--- src/rtl/cpu_ctrl_pkg.sv ---
// cpu_ctrl_pkg: shared pipeline-control types, defaults and the register-dependence helper.
package cpu_ctrl_pkg;
  typedef enum logic {RUN, MD_WAIT} state_t;
  localparam int MD_LATENCY_DEF = 4;
  localparam logic [4:0] REG_ZERO = 5'd0;
  function automatic logic reg_match(
    input logic [4:0] rs,
    input logic [4:0] rt,
    input logic use_rs,
    input logic use_rt,
    input logic [4:0] x
  );
    return (x != REG_ZERO) && ((use_rs && rs == x) || (use_rt && rt == x));
  endfunction
endpackage

--- src/rtl/hazard_detect.sv ---
// hazard_detect: RAW stall term from ID-vs-EX/MEM register compares; HAZARD_FORWARD_EN limits it to load-use.
module hazard_detect
  import cpu_ctrl_pkg::*;
(
  input  logic [4:0] id_rs,
  input  logic [4:0] id_rt,
  input  logic       id_use_rs,
  input  logic       id_use_rt,
  input  logic [4:0] ex_rd,
  input  logic       ex_regwrite,
  input  logic       ex_memread,
  input  logic [4:0] mem_rd,
  input  logic       mem_regwrite,
  output logic       raw_stall
);
  logic ex_hit;
  assign ex_hit = ex_regwrite && reg_match(id_rs, id_rt, id_use_rs, id_use_rt, ex_rd);
`ifdef HAZARD_FORWARD_EN
  logic unused_mem;
  assign unused_mem = ^{mem_rd, mem_regwrite};
  assign raw_stall = ex_memread && ex_hit;
`else
  // WB conflicts are covered by the first-half-cycle register-file write.
  logic unused_load;
  assign unused_load = ex_memread;
  assign raw_stall = ex_hit || (mem_regwrite && reg_match(id_rs, id_rt, id_use_rs, id_use_rt, mem_rd));
`endif
endmodule

--- src/rtl/hazard_ctrl.sv ---
// hazard_ctrl: PC/IF/ID/ID/EX/EX/MEM advance-hold-flush sequencing for the five-stage core (option: HAZARD_FORWARD_EN).
module hazard_ctrl
  import cpu_ctrl_pkg::*;
#(
  parameter int MD_LATENCY = MD_LATENCY_DEF,
  localparam int CNT_W = $clog2(MD_LATENCY) + 1
) (
  input  logic       clk,
  input  logic       rst,
  input  logic [4:0] id_rs,
  input  logic [4:0] id_rt,
  input  logic       id_use_rs,
  input  logic       id_use_rt,
  input  logic       id_jump,
  input  logic [4:0] ex_rd,
  input  logic       ex_regwrite,
  input  logic       ex_memread,
  input  logic       ex_md_start,
  input  logic       ex_branch_taken,
  input  logic [4:0] mem_rd,
  input  logic       mem_regwrite,
  output logic       pc_write,
  output logic       ifid_write,
  output logic       ifid_flush,
  output logic       idex_write,
  output logic       idex_bubble,
  output logic       exmem_bubble,
  output logic       md_busy
);
  localparam logic MD_MULTI = MD_LATENCY > 1;
  state_t state;
  logic [CNT_W-1:0] md_cnt;
  logic raw_stall, md_hold, advance;
  hazard_detect u_detect (
    .id_rs(id_rs),
    .id_rt(id_rt),
    .id_use_rs(id_use_rs),
    .id_use_rt(id_use_rt),
    .ex_rd(ex_rd),
    .ex_regwrite(ex_regwrite),
    .ex_memread(ex_memread),
    .mem_rd(mem_rd),
    .mem_regwrite(mem_regwrite),
    .raw_stall(raw_stall)
  );
  assign md_hold = (state == RUN && ex_md_start && MD_MULTI) || (state == MD_WAIT && md_cnt != '0);
  always_ff @(posedge clk) begin
    if (rst) begin
      state   <= RUN;
      md_cnt  <= '0;
      md_busy <= 1'b0;
    end else if (state == RUN) begin
      if (ex_md_start && MD_MULTI) begin
        state   <= MD_WAIT;
        md_cnt  <= CNT_W'(MD_LATENCY - 2);
        md_busy <= 1'b1;
      end
    end else if (md_cnt != '0) begin
      md_cnt <= md_cnt - CNT_W'(1);
    end else begin
      state   <= RUN;
      md_busy <= 1'b0;
    end
  end
  // A taken branch overrides a RAW stall; a jump only acts when no stall.
  assign advance      = !rst && !md_hold && (ex_branch_taken || !raw_stall);
  assign pc_write     = advance;
  assign ifid_write   = advance;
  assign ifid_flush   = rst || (!md_hold && (ex_branch_taken || (!raw_stall && id_jump)));
  assign idex_write   = rst || !md_hold;
  assign idex_bubble  = rst || (!md_hold && (ex_branch_taken || raw_stall));
  assign exmem_bubble = !rst && md_hold;
endmodule

--- config.mk ---
export PLATFORM = ihp-sg13g2
export DESIGN_NAME = hazard_ctrl
export DESIGN_NICKNAME = d
export VERILOG_FILES = /design/src/rtl/cpu_ctrl_pkg.sv /design/src/rtl/hazard_detect.sv /design/src/rtl/hazard_ctrl.sv
export SDC_FILE = /design/constraint.sdc
export NUM_CORES = 1
export LEC_CHECK = 0
export ABC_CLOCK_PERIOD_IN_PS = 1100
export CAP_MARGIN = 40
export CORE_AREA = 20 20 83 86
export CTS_CLUSTER_SIZE = 6
export DETAILED_ROUTE_END_ITERATION = 8
export DIE_AREA = 0 0 103 106
export DONT_BUFFER_PORTS = 1
export HOLD_SLACK_MARGIN = 0.15
export PLACE_DENSITY = 0.44
export SLEW_MARGIN = 15
export SYNTH_ARGS = -nofsm -noshare
export SYNTH_HDL_FRONTEND = slang
export SYNTH_SLANG_ARGS = --single-unit
--- constraint.sdc ---
create_clock -name clk -period 1.1 [get_ports clk]
set_clock_uncertainty 0.1 [all_clocks]
set_input_delay 0.22 -clock clk [delete_from_list [all_inputs] [get_ports clk]]
set_output_delay 0.22 -clock clk [all_outputs]
set_load 0.01 [all_outputs]
# [Word-level counts from Yosys, hierarchy flattened]
# Index checks and enable logic that the tools add are counted.
# Widths: inputs -> output; s select.
[classes] reduce_logical=35 n_bitwise=1 addsub=1 n_mux=9 eq_ne=6
[op_table] operator="$eq 5x5->1" count=4
[op_table] operator="$logic_and 1x1->1" count=16
[op_table] operator="$logic_or 1x1->1" count=10
[op_table] operator="$reduce_bool 5->1" count=2
[op_table] operator="$mux 3" count=3
[op_table] operator="$mux 1" count=6
[op_table] operator="$reduce_and 2->1" count=2
[op_table] operator="$logic_not 1->1" count=3
[op_table] operator="$reduce_bool 3->1" count=1
[op_table] operator="$sub 3x1->3 const B" count=1
[op_table] operator="$ne 2x1->1 const B" count=1
[op_table] operator="$ne 2x2->1 const B" count=1
[op_table] operator="$reduce_bool 2->1" count=1
[op_table] operator="$not 1->1" count=1
[totals] word_cells=55 in_bits=30 register_bits=5 output_inout_bits=7

# [Logic depth before layout (Yosys ltp)]
# Gate-level depths: netlist of the first run.
[logic_depth] depth_word=11 mapped_depth=6 mapped_depth_nobuf=5

# [Hierarchy]
# A second synthesis of the first run with hierarchy kept.
[hier_totals] cells_unflattened=73 area_unflattened_um2=1012.4
[by_module_without_submodules] mod="hazard_ctrl" cells_each=38 seq_area_each_um2=244.9 area_each_um2=524.4 n_inst=1
[by_module_without_submodules] mod="hazard_detect" cells_each=35 seq_area_each_um2=0.0 area_each_um2=488.1 n_inst=1

# [Worst setup path before layout of the first run]
# OpenSTA, ideal clock, no wires.
[synth_timing] path_kind="input-to-output" from="in ex_rd[3]" to="out pc_write" t_arrival_ps=979 required_ps=780 path_slack_ps=-199 path_buffers=1 cell_stages=5 cell_sequence="or4_1 > o21ai_1 > nor3_1 > nor4_1 > buf_1"
[synth_via] elab_chain_cells=9 word_cells_on_any_way=12 classes_between="eq/ne: 2; reduce/logical: 10"
[synth_rtl] item="start: declaration" line_no="hazard_ctrl.sv:15" text="input logic [4:0] ex_rd,"
[synth_rtl] item="$eq 5x5->1" line_no="cpu_ctrl_pkg.sv:13" text="return (x != REG_ZERO) && ((use_rs && rs == x) || (use_rt && rt == x));"
[synth_rtl] item="$logic_and 1x1->1" line_no="cpu_ctrl_pkg.sv:13"
[synth_rtl] item="$logic_or 1x1->1" line_no="cpu_ctrl_pkg.sv:13"
[synth_rtl] item="$logic_and 1x1->1 *" line_no="cpu_ctrl_pkg.sv:13"
[synth_rtl] item="$logic_and 1x1->1 *" line_no="hazard_detect.sv:17" text="assign ex_hit = ex_regwrite && reg_match(id_rs, id_rt, id_use_rs, id_use_rt, ex_rd);"
[synth_rtl] item="$logic_or 1x1->1 *" line_no="hazard_detect.sv:26" text="assign raw_stall = ex_hit || (mem_regwrite && reg_match(id_rs, id_rt, id_use_rs, id_use_rt, mem_rd));"
[synth_rtl] item="$logic_not 1->1 *" line_no="hazard_ctrl.sv:66" text="assign advance = !rst && !md_hold && (ex_branch_taken || !raw_stall);"
[synth_rtl] item="$logic_or 1x1->1 *" line_no="hazard_ctrl.sv:66"
[synth_rtl] item="$logic_and 1x1->1 *" line_no="hazard_ctrl.sv:66"
[synth_rtl] item="end: declaration" line_no="hazard_ctrl.sv:22" text="output logic pc_write,"
# Mark *: on every way between the ends. The rest lies on a longest branch, timed or not.

# [Worst setup path in the final report of the first run]
[layout_timing] from="in mem_rd[2]" to="out pc_write"
[layout_via] elab_chain_cells=9 word_cells_on_any_way=12 classes_between="eq/ne: 2; reduce/logical: 10"
[layout_rtl] item="start: declaration" line_no="hazard_ctrl.sv:20" text="input logic [4:0] mem_rd,"
[layout_rtl] item="$eq 5x5->1" line_no="cpu_ctrl_pkg.sv:13"
[layout_rtl] item="$logic_and 1x1->1" line_no="cpu_ctrl_pkg.sv:13"
[layout_rtl] item="$logic_or 1x1->1" line_no="cpu_ctrl_pkg.sv:13"
[layout_rtl] item="$logic_and 1x1->1 *" line_no="cpu_ctrl_pkg.sv:13"
[layout_rtl] item="$logic_and 1x1->1 *" line_no="hazard_detect.sv:26"
[layout_rtl] item="$logic_or 1x1->1 *" line_no="hazard_detect.sv:26"
[layout_rtl] item="$logic_not 1->1 *" line_no="hazard_ctrl.sv:66"
[layout_rtl] item="$logic_or 1x1->1 *" line_no="hazard_ctrl.sv:66"
[layout_rtl] item="$logic_and 1x1->1 *" line_no="hazard_ctrl.sv:66"
# Marks and branches as above.

==> impl_metrics.yaml, run 1 <==
status:
  outcome: "finished, violations left"
  violations: "negative setup slack"
critical_path:
  critPathMaxFanout: 3
  rr_endpoint: "md_cnt[1]"
  cp-start-kind: "input pin"
  required_ns: 0.78
  cp-end-kind: "output pin"
  crit_end: "pc_write"
  critPathLaunch: "mem_rd[2]"
  r2r-start: "state"
  cp_data_arrival_time_ns: 0.95
  crit_type: "in -> out"
  worstPathBufferInverterCount: 1
  cp.depth: 5
  cp_top_family: "simple AND/OR/NAND/NOR gates"
  r2r_slack_ns: 0.23
  slowest_delay_ns: 0.21
  path_cells: "or4_1 -> o21ai_1 -> nor3_1 -> nor4_2 -> buf_2"
  crit_slowest_cell: "or4_1"
  worstRegToRegCells: 5
timing:
  fin_crit_ns: 1.27
  drv_fanout: 0
  layout_setup_ws_ns: -0.171
  final_max_slew_viol_count: 0
  finalHoldViolations: 0
  slew_headroom: 0.917
  whs_ns: 0.192
  post-route-period-util: 1.16
  fin_setup_tns_ns: -0.820
  worstMarginPinSlew_ns: 0.208
  finalSetupViolations: 6
  fmax_mhz: 787
  rsz0062_at_grt: "true"
clock_network:
  clk_latency_ns: 0.14
  cts.sinks: 5
  clockBufferDepth: 2
  cts_tree: "built"
  root_buffer: "buf_2"
  cts_buffers: 3
  cts-htree-levels: 1
  clk_pin_slew_ns: 0.04
route:
  num_vias: 585
  wl_per_cell_um: 26.4
  ant_nets: 0
  drc_errors: 0
  drtIter0Drc: 23
  dr.pass1.iters: 2
  viasPerCell: 5.52
  drt-total-wl_um: 2800
yosys:
  synth_simple_gate_area_share: 0.329
  synthTopCellsByArea: "dfrbpq_1 (24%), xor2_1 (23%), nor3_1 (7.9%), nor4_1 (6.3%), xnor2_1 (5.6%)"
  synth_compound_area_frac: 0.111
  ys_seq_area_frac: 0.238
  synth_xor_area_frac: 0.282
  synth_comb_area_leader: "simple AND/OR/NAND/NOR gates"
  yosysMostFrequentCell: "xor2_1"
  ys_types: 20
  synth_top_area_frac: 0.238
  muxShareOfSynthArea: 0
  yosysTopAreaCell: "dfrbpq_1"
  netlist_instances: 79
  ys_ff_latch: 5
  ys.flop_type: "dfrbpq_1"
  ys_top_cells_by_count: "xor2_1 (16), nor3_1 (9), nor2_1 (7)"
  syn_area_sq_um: 1030
  yosys_warnings: 1
  syn_area_per_cell_sq_um: 13.0
die:
  die_w_um: 103
  placeableCoreArea_sq_um: 3770
  die_h_um: 106
  tap_cells: 0
  rows: 16
  die_area_sq_um: 10900
  initial_core_util: 0.273
  num_io_pins: 37
power_and_ir_drop:
  swShare: 0.242
  p_clk_frac: 0.199
  leakage_nw: 153
  p_sw_mw: 0.127
  pwr-share-seq: 0.505
  power.density_nw_per_um2: 382
  ir_drop_v: 0.00138
  pwr-share-comb: 0.296
  cellInternalPower_mw: 0.399
final_layout:
  area_growth_pct: 33.6
  nets: 137
  n_antenna_cell: 0
  utilization: 0.365
  drive_gt1_frac: 0.245
grt:
  grt_use_total: 0.0358
  grt_max_degree: 6
  grt_pass1_vias: 646
  antenna_found_initial: 0
  grt_pass1_wl_um: 4200
  overflow: 0
job:
  maxCapViolCount: 0
placement:
  dp.final_hpwl_um: 2420
  gp_congestion: 0.613
  port-buffer-count: 0
min_path:
  min_path_type: "in -> reg"
  holdCritStartpoint: "ex_md_start"
## area by class of cell
class                           count  area (sq um)
Clock buffer                        3          27.2
Clock inverter                      1          5.44
Fill cell                         263          2400
Inverter                            5          32.7
Multi-Input combinational cell     67           833
Sequential cell                     5           250
Tie cell                            5          36.3
Timing Repair Buffer               20           192
## logic make-up (layout without fill, tap and decap cells)
| family | Yosys count | in the layout |
|---|---|---|
| xor gates and xnor gates | 20 | 20 |
| other | 1 | 5 |
| AOI/OAI and AO/OA | 11 | 11 |
| DFF | 5 | 5 |
| and+or+nand+nor | 36 | 36 |
| buffers and inverters | 6 | 29 |
## state kept, by name, indices dropped and copies added (netlist names)
register / cells
state: 1
md_busy: 1
md_cnt: 3
## how the worst min path moves through the flow
stage | endpoint | slack, ns | depth (start not counted)
after floorplan | md_cnt[0] | 0.17 | 1
final | state | 0.19 | 3
after detailed placement | md_cnt[1] | 0.18 | 1
after CTS | state | 0.19 | 3
after global routing | state | 0.20 | 3
after global placement | md_cnt[1] | 0.18 | 1
## power by group through the flow
stage	combinational (mW)	clock [mW]	sequential, mW
3_3_place_gp	0.121	0	0.267
6_report	0.156	0.105	0.266
3_5_place_dp	0.123	0	0.267
2_1_floorplan	0.0885	0	0.268
4_1_cts	0.144	0.106	0.265
5_1_grt	0.172	0.115	0.266
## stage by stage
step                      area [sq um]  instances  worst slack [ns]  total power, mW
after global placement            1180         98            -0.177            0.388
final                             1380        106            -0.171            0.526
after global routing              1380        106            -0.259            0.553
after detailed placement          1180         98            -0.182            0.390
after floorplan                   1070         83            -0.118            0.356
after CTS                         1310        106            -0.193            0.515
## metal layers
layer / global-route usage / up-vias / wire [um]
Metal1: - / 328 / -
Metal2: 0.0897 / 246 / 1480
Metal3: 0.0583 / 11 / 1280
Metal4: 0 / 0 / 39
Metal5: 0 / - / 0
## layout by cell type (no fill, tap or decap)
cell type and count:
inv_4 1, o21ai_1 2, a221oi_1 2, nor2_1 5, a21oi_1 4, dfrbpq_1 2
a21oi_2 1, xnor2_1 4, xor2_1 16, nor3_2 6, nor4_2 3, or4_1 2
buf_8 2, nor3_1 3, and2_1 4, nor2_2 3, a22oi_1 2, buf_2 6
or3_1 1, dlygate4sd3_1 1, nor4_1 3, tiehi 5, dfrbpq_2 3, nand2b_1 2
buf_1 14, nor2b_2 1, nand2_1 3, inv_1 5
## timing repair
action	in CTS	in global routing
hold buffers	1	0
pin swaps	5	5
hold endpoints to repair	5	0
setup buffers	3	0
resized for setup	9	10
setup endpoints to repair	6	6
## worst register-to-register path: stages (launching register included)
cell      delay [ns]
dfrbpq_2        0.19
buf_1           0.12
nand2b_1        0.12
nor3_1          0.10
nor2_1          0.05
a21oi_1         0.07
Note: power is estimated with default switching activity, not from simulation.
==> run 2, diff against run 1 <==
- ABC_AREA: default -> 1
- PLACE_DENSITY: 0.44 -> 0.48
==> run 2 against run 1 <==
Net effect: the run still ends with negative setup slack unresolved; die area did not move; hold slack got worse by 0.012 ns; register-to-register slack got worse by 0.10 ns; sequential share of layout area fell by 0.34 points; final cell count rose by 12%; count of clock-buffer cells in the layout did not move; sequential power rose by 3%; first-iteration DRC count rose by 39%; maximum frequency rose by 13%; clock power rose by 5%; design area rose by 2.6%; largest power group unchanged.
==> impl_metrics.yaml, run 2 <==
critical_path:
  critPathMaxFanout: 2
  slowest_delay_ns: 0.12
  rr_endpoint: "md_cnt[2]"
  worstRegToRegCells: 6
  cpMostUsedCell: "nand2_2"
  crit_slowest_cell: "and3_2"
  cp_top_family: "simple AND/OR/NAND/NOR gates"
  crit_type: "in -> out"
  r2r-start: "md_cnt[1]"
  path_cells: "inv_4 -> nand2_2 -> nand2_2 -> nor2_2 -> nand3_1 -> nand2_1 -> nand2_2 -> nand2_2 -> nand2_2 -> and3_2"
  r2r_slack_ns: 0.13
  cp_data_arrival_time_ns: 0.80
  required_ns: 0.78
  cp-start-kind: "input pin"
  cp-end-kind: "output pin"
  worstPathBufferInverterCount: 1
die:
  die_h_um: 106
  initial_core_util: 0.312
  die_area_sq_um: 10900
  placeableCoreArea_sq_um: 3770
  rows: 16
  num_io_pins: 37
  die_w_um: 103
  tap_cells: 0
yosys:
  yosys_warnings: 1
  yosysTopAreaCell: "dfrbpq_1"
  synthTopCellsByArea: "dfrbpq_1 (21%), xor2_1 (14%), nand2_2 (12%), nor2_1 (12%), nand2_1 (10%)"
  netlist_instances: 107
  yosysMostFrequentCell: "nor2_1"
  ys_top_cells_by_count: "nor2_1 (19), nand2_1 (17), nand2_2 (13)"
  syn_area_sq_um: 1180
  ys_ff_latch: 5
  ys_seq_area_frac: 0.208
  ys.flop_type: "dfrbpq_1"
  synth_top_area_frac: 0.208
  ys_types: 19
  syn_area_per_cell_sq_um: 11.0
timing:
  fin_crit_ns: 1.12
  worstMarginPinSlew_ns: 0.135
  finalSetupViolations: 3
  slew_headroom: 0.946
  finalHoldViolations: 0
  post-route-period-util: 1.02
  drv_fanout: 0
  whs_ns: 0.179
  final_max_slew_viol_count: 0
  fin_setup_tns_ns: -0.0534
  rsz0062_at_grt: "true"
  fmax_mhz: 892
  layout_setup_ws_ns: -0.0210
clock_network:
  cts_tree: "built"
  cts.sinks: 5
  root_buffer: "buf_2"
  cts_buffers: 3
  cts-htree-levels: 1
  clk_pin_slew_ns: 0.04
  clk_latency_ns: 0.15
  clockBufferDepth: 2
route:
  wl_metal3_um: 1290
  dr.pass1.iters: 4
  top_layer: "Metal4"
  wl_metal2_um: 1630
  wl_per_cell_um: 25.1
  num_vias: 630
  ant_nets: 0
  drc_errors: 0
  drt-total-wl_um: 2990
  dr_wl_metal4_um: 81
  drtIter0Drc: 32
  viasPerCell: 5.29
grt:
  grt_pass1_wl_um: 4410
  grt_use_total: 0.0380
  antenna_found_initial: 0
  grt_pass1_vias: 667
  grt_max_degree: 6
  overflow: 0
power_and_ir_drop:
  leakage_nw: 152
  power.density_nw_per_um2: 373
  ir_drop_v: 0.00149
job:
  maxCapViolCount: 0
final_layout:
  top_register: "md_cnt"
  layout_commonest_cell: "nand2_2"
  largest_reg_flops: 3
  largestRegisters: "md_cnt: 3 flops, md_busy: 1 flops, state: 1 flops"
  drive_gt1_frac: 0.412
  nFillCells: 259
  area_growth_pct: 20.2
  n_antenna_cell: 0
  layout_common_cells: "nand2_2 (20), nor2_1 (12), xor2_1 (11)"
  multi_input_area_sq_um: 904
  nets: 150
  regArea_sq_um: 252
min_path:
  min_path_type: "in -> reg"
  min_path_cells: 2
  whs_endpoint: "md_cnt[0]"
  holdCritStartpoint: "ex_md_start"
status:
  violations: "negative setup slack"
  outcome: "finished, violations left"
placement:
  gp_congestion: 0.516
  dp.final_hpwl_um: 2400
  port-buffer-count: 0
run 2: cell count changes in the layout (fill, tap and decap cells not counted), moves of 5 or more:
cell and delta:
nand2_2 +20, buf_1 -12, nand2_1 +7, nor2_1 +7, nand3_1 +6, nor3_2 -5
xor2_1 -5
run 2: layout make-up:
class                   count  area share
multi-input cells          86       0.639
flip-flops and latches      5       0.178
clock buffers               3      0.0193
clock inverters             1     0.00385
repair buffers              5      0.0398
tie cells                   5      0.0257
inverters                  14      0.0937
run 2: worst max-delay path by stage:
| stage | end | from | depth (start not counted) | slack (ns) |
|---|---|---|---|---|
| 6_report | ifid_write | id_rt[1] | 10 | -0.02 |
| 5_1_grt | ifid_write | id_rs[4] | 9 | -0.08 |
| 4_1_cts | ifid_write | id_rt[1] | 8 | -0.02 |
| 3_5_place_dp | ifid_flush | id_rt[3] | 10 | -0.05 |
| 3_3_place_gp | ifid_flush | mem_rd[3] | 11 | -0.05 |
| 2_1_floorplan | pc_write | id_rt[4] | 9 | -0.02 |
run 2: cells by family after synthesis:
group	Yosys count	share of synthesized area
AOI/OAI and AO/OA	4	0.0355
and+or+nand+nor	71	0.520
buffers and inverters	15	0.0941
DFF	5	0.208
other	1	0.00617
xor gates and xnor gates	11	0.136
run 2: power breakdown:
group	total, mW	switching (mW)	internal, mW
clock network	0.110	0.0530	0.0564
logic	0.143	0.0751	0.0678
registers	0.274	0.00811	0.266
total	0.527	0.136	0.390
run 2: layer usage:
| layer | vias up | global-route usage |
|---|---|---|
| Metal5 | - | 0 |
| Metal4 | 0 | 0 |
| Metal3 | 10 | 0.0592 |
| Metal2 | 268 | 0.0984 |
| Metal1 | 352 | - |
run 2: through the flow:
step,power [mW],cells,setup WS (ns),cell area [sq um],util
2_1_floorplan,0.371,111,-0.0179,1210,-
3_3_place_gp,0.387,111,-0.0484,1200,0.319
3_5_place_dp,0.388,111,-0.0508,1200,0.319
4_1_cts,0.520,119,-0.0196,1390,0.368
5_1_grt,0.553,119,-0.0837,1410,0.375
6_report,0.527,119,-0.0210,1410,0.375
run 2: what timing repair did:
action | 4_1_cts | 5_1_grt
setup buffers | 2 | 0
resized for setup | 22 | 9
endpoints found under the setup margin | 6 | 6
pin swaps | 14 | 7
hold buffers | 2 | 0
endpoints found under the hold margin | 5 | 0
run 2: worst reg2reg max path, delay by kind of cell (launching register included):
| family | cells | stage delay, ns |
|---|---|---|
| buffers and inverters | 2 | 0.16 |
| DFF | 1 | 0.20 |
| and+or+nand+nor | 4 | 0.37 |
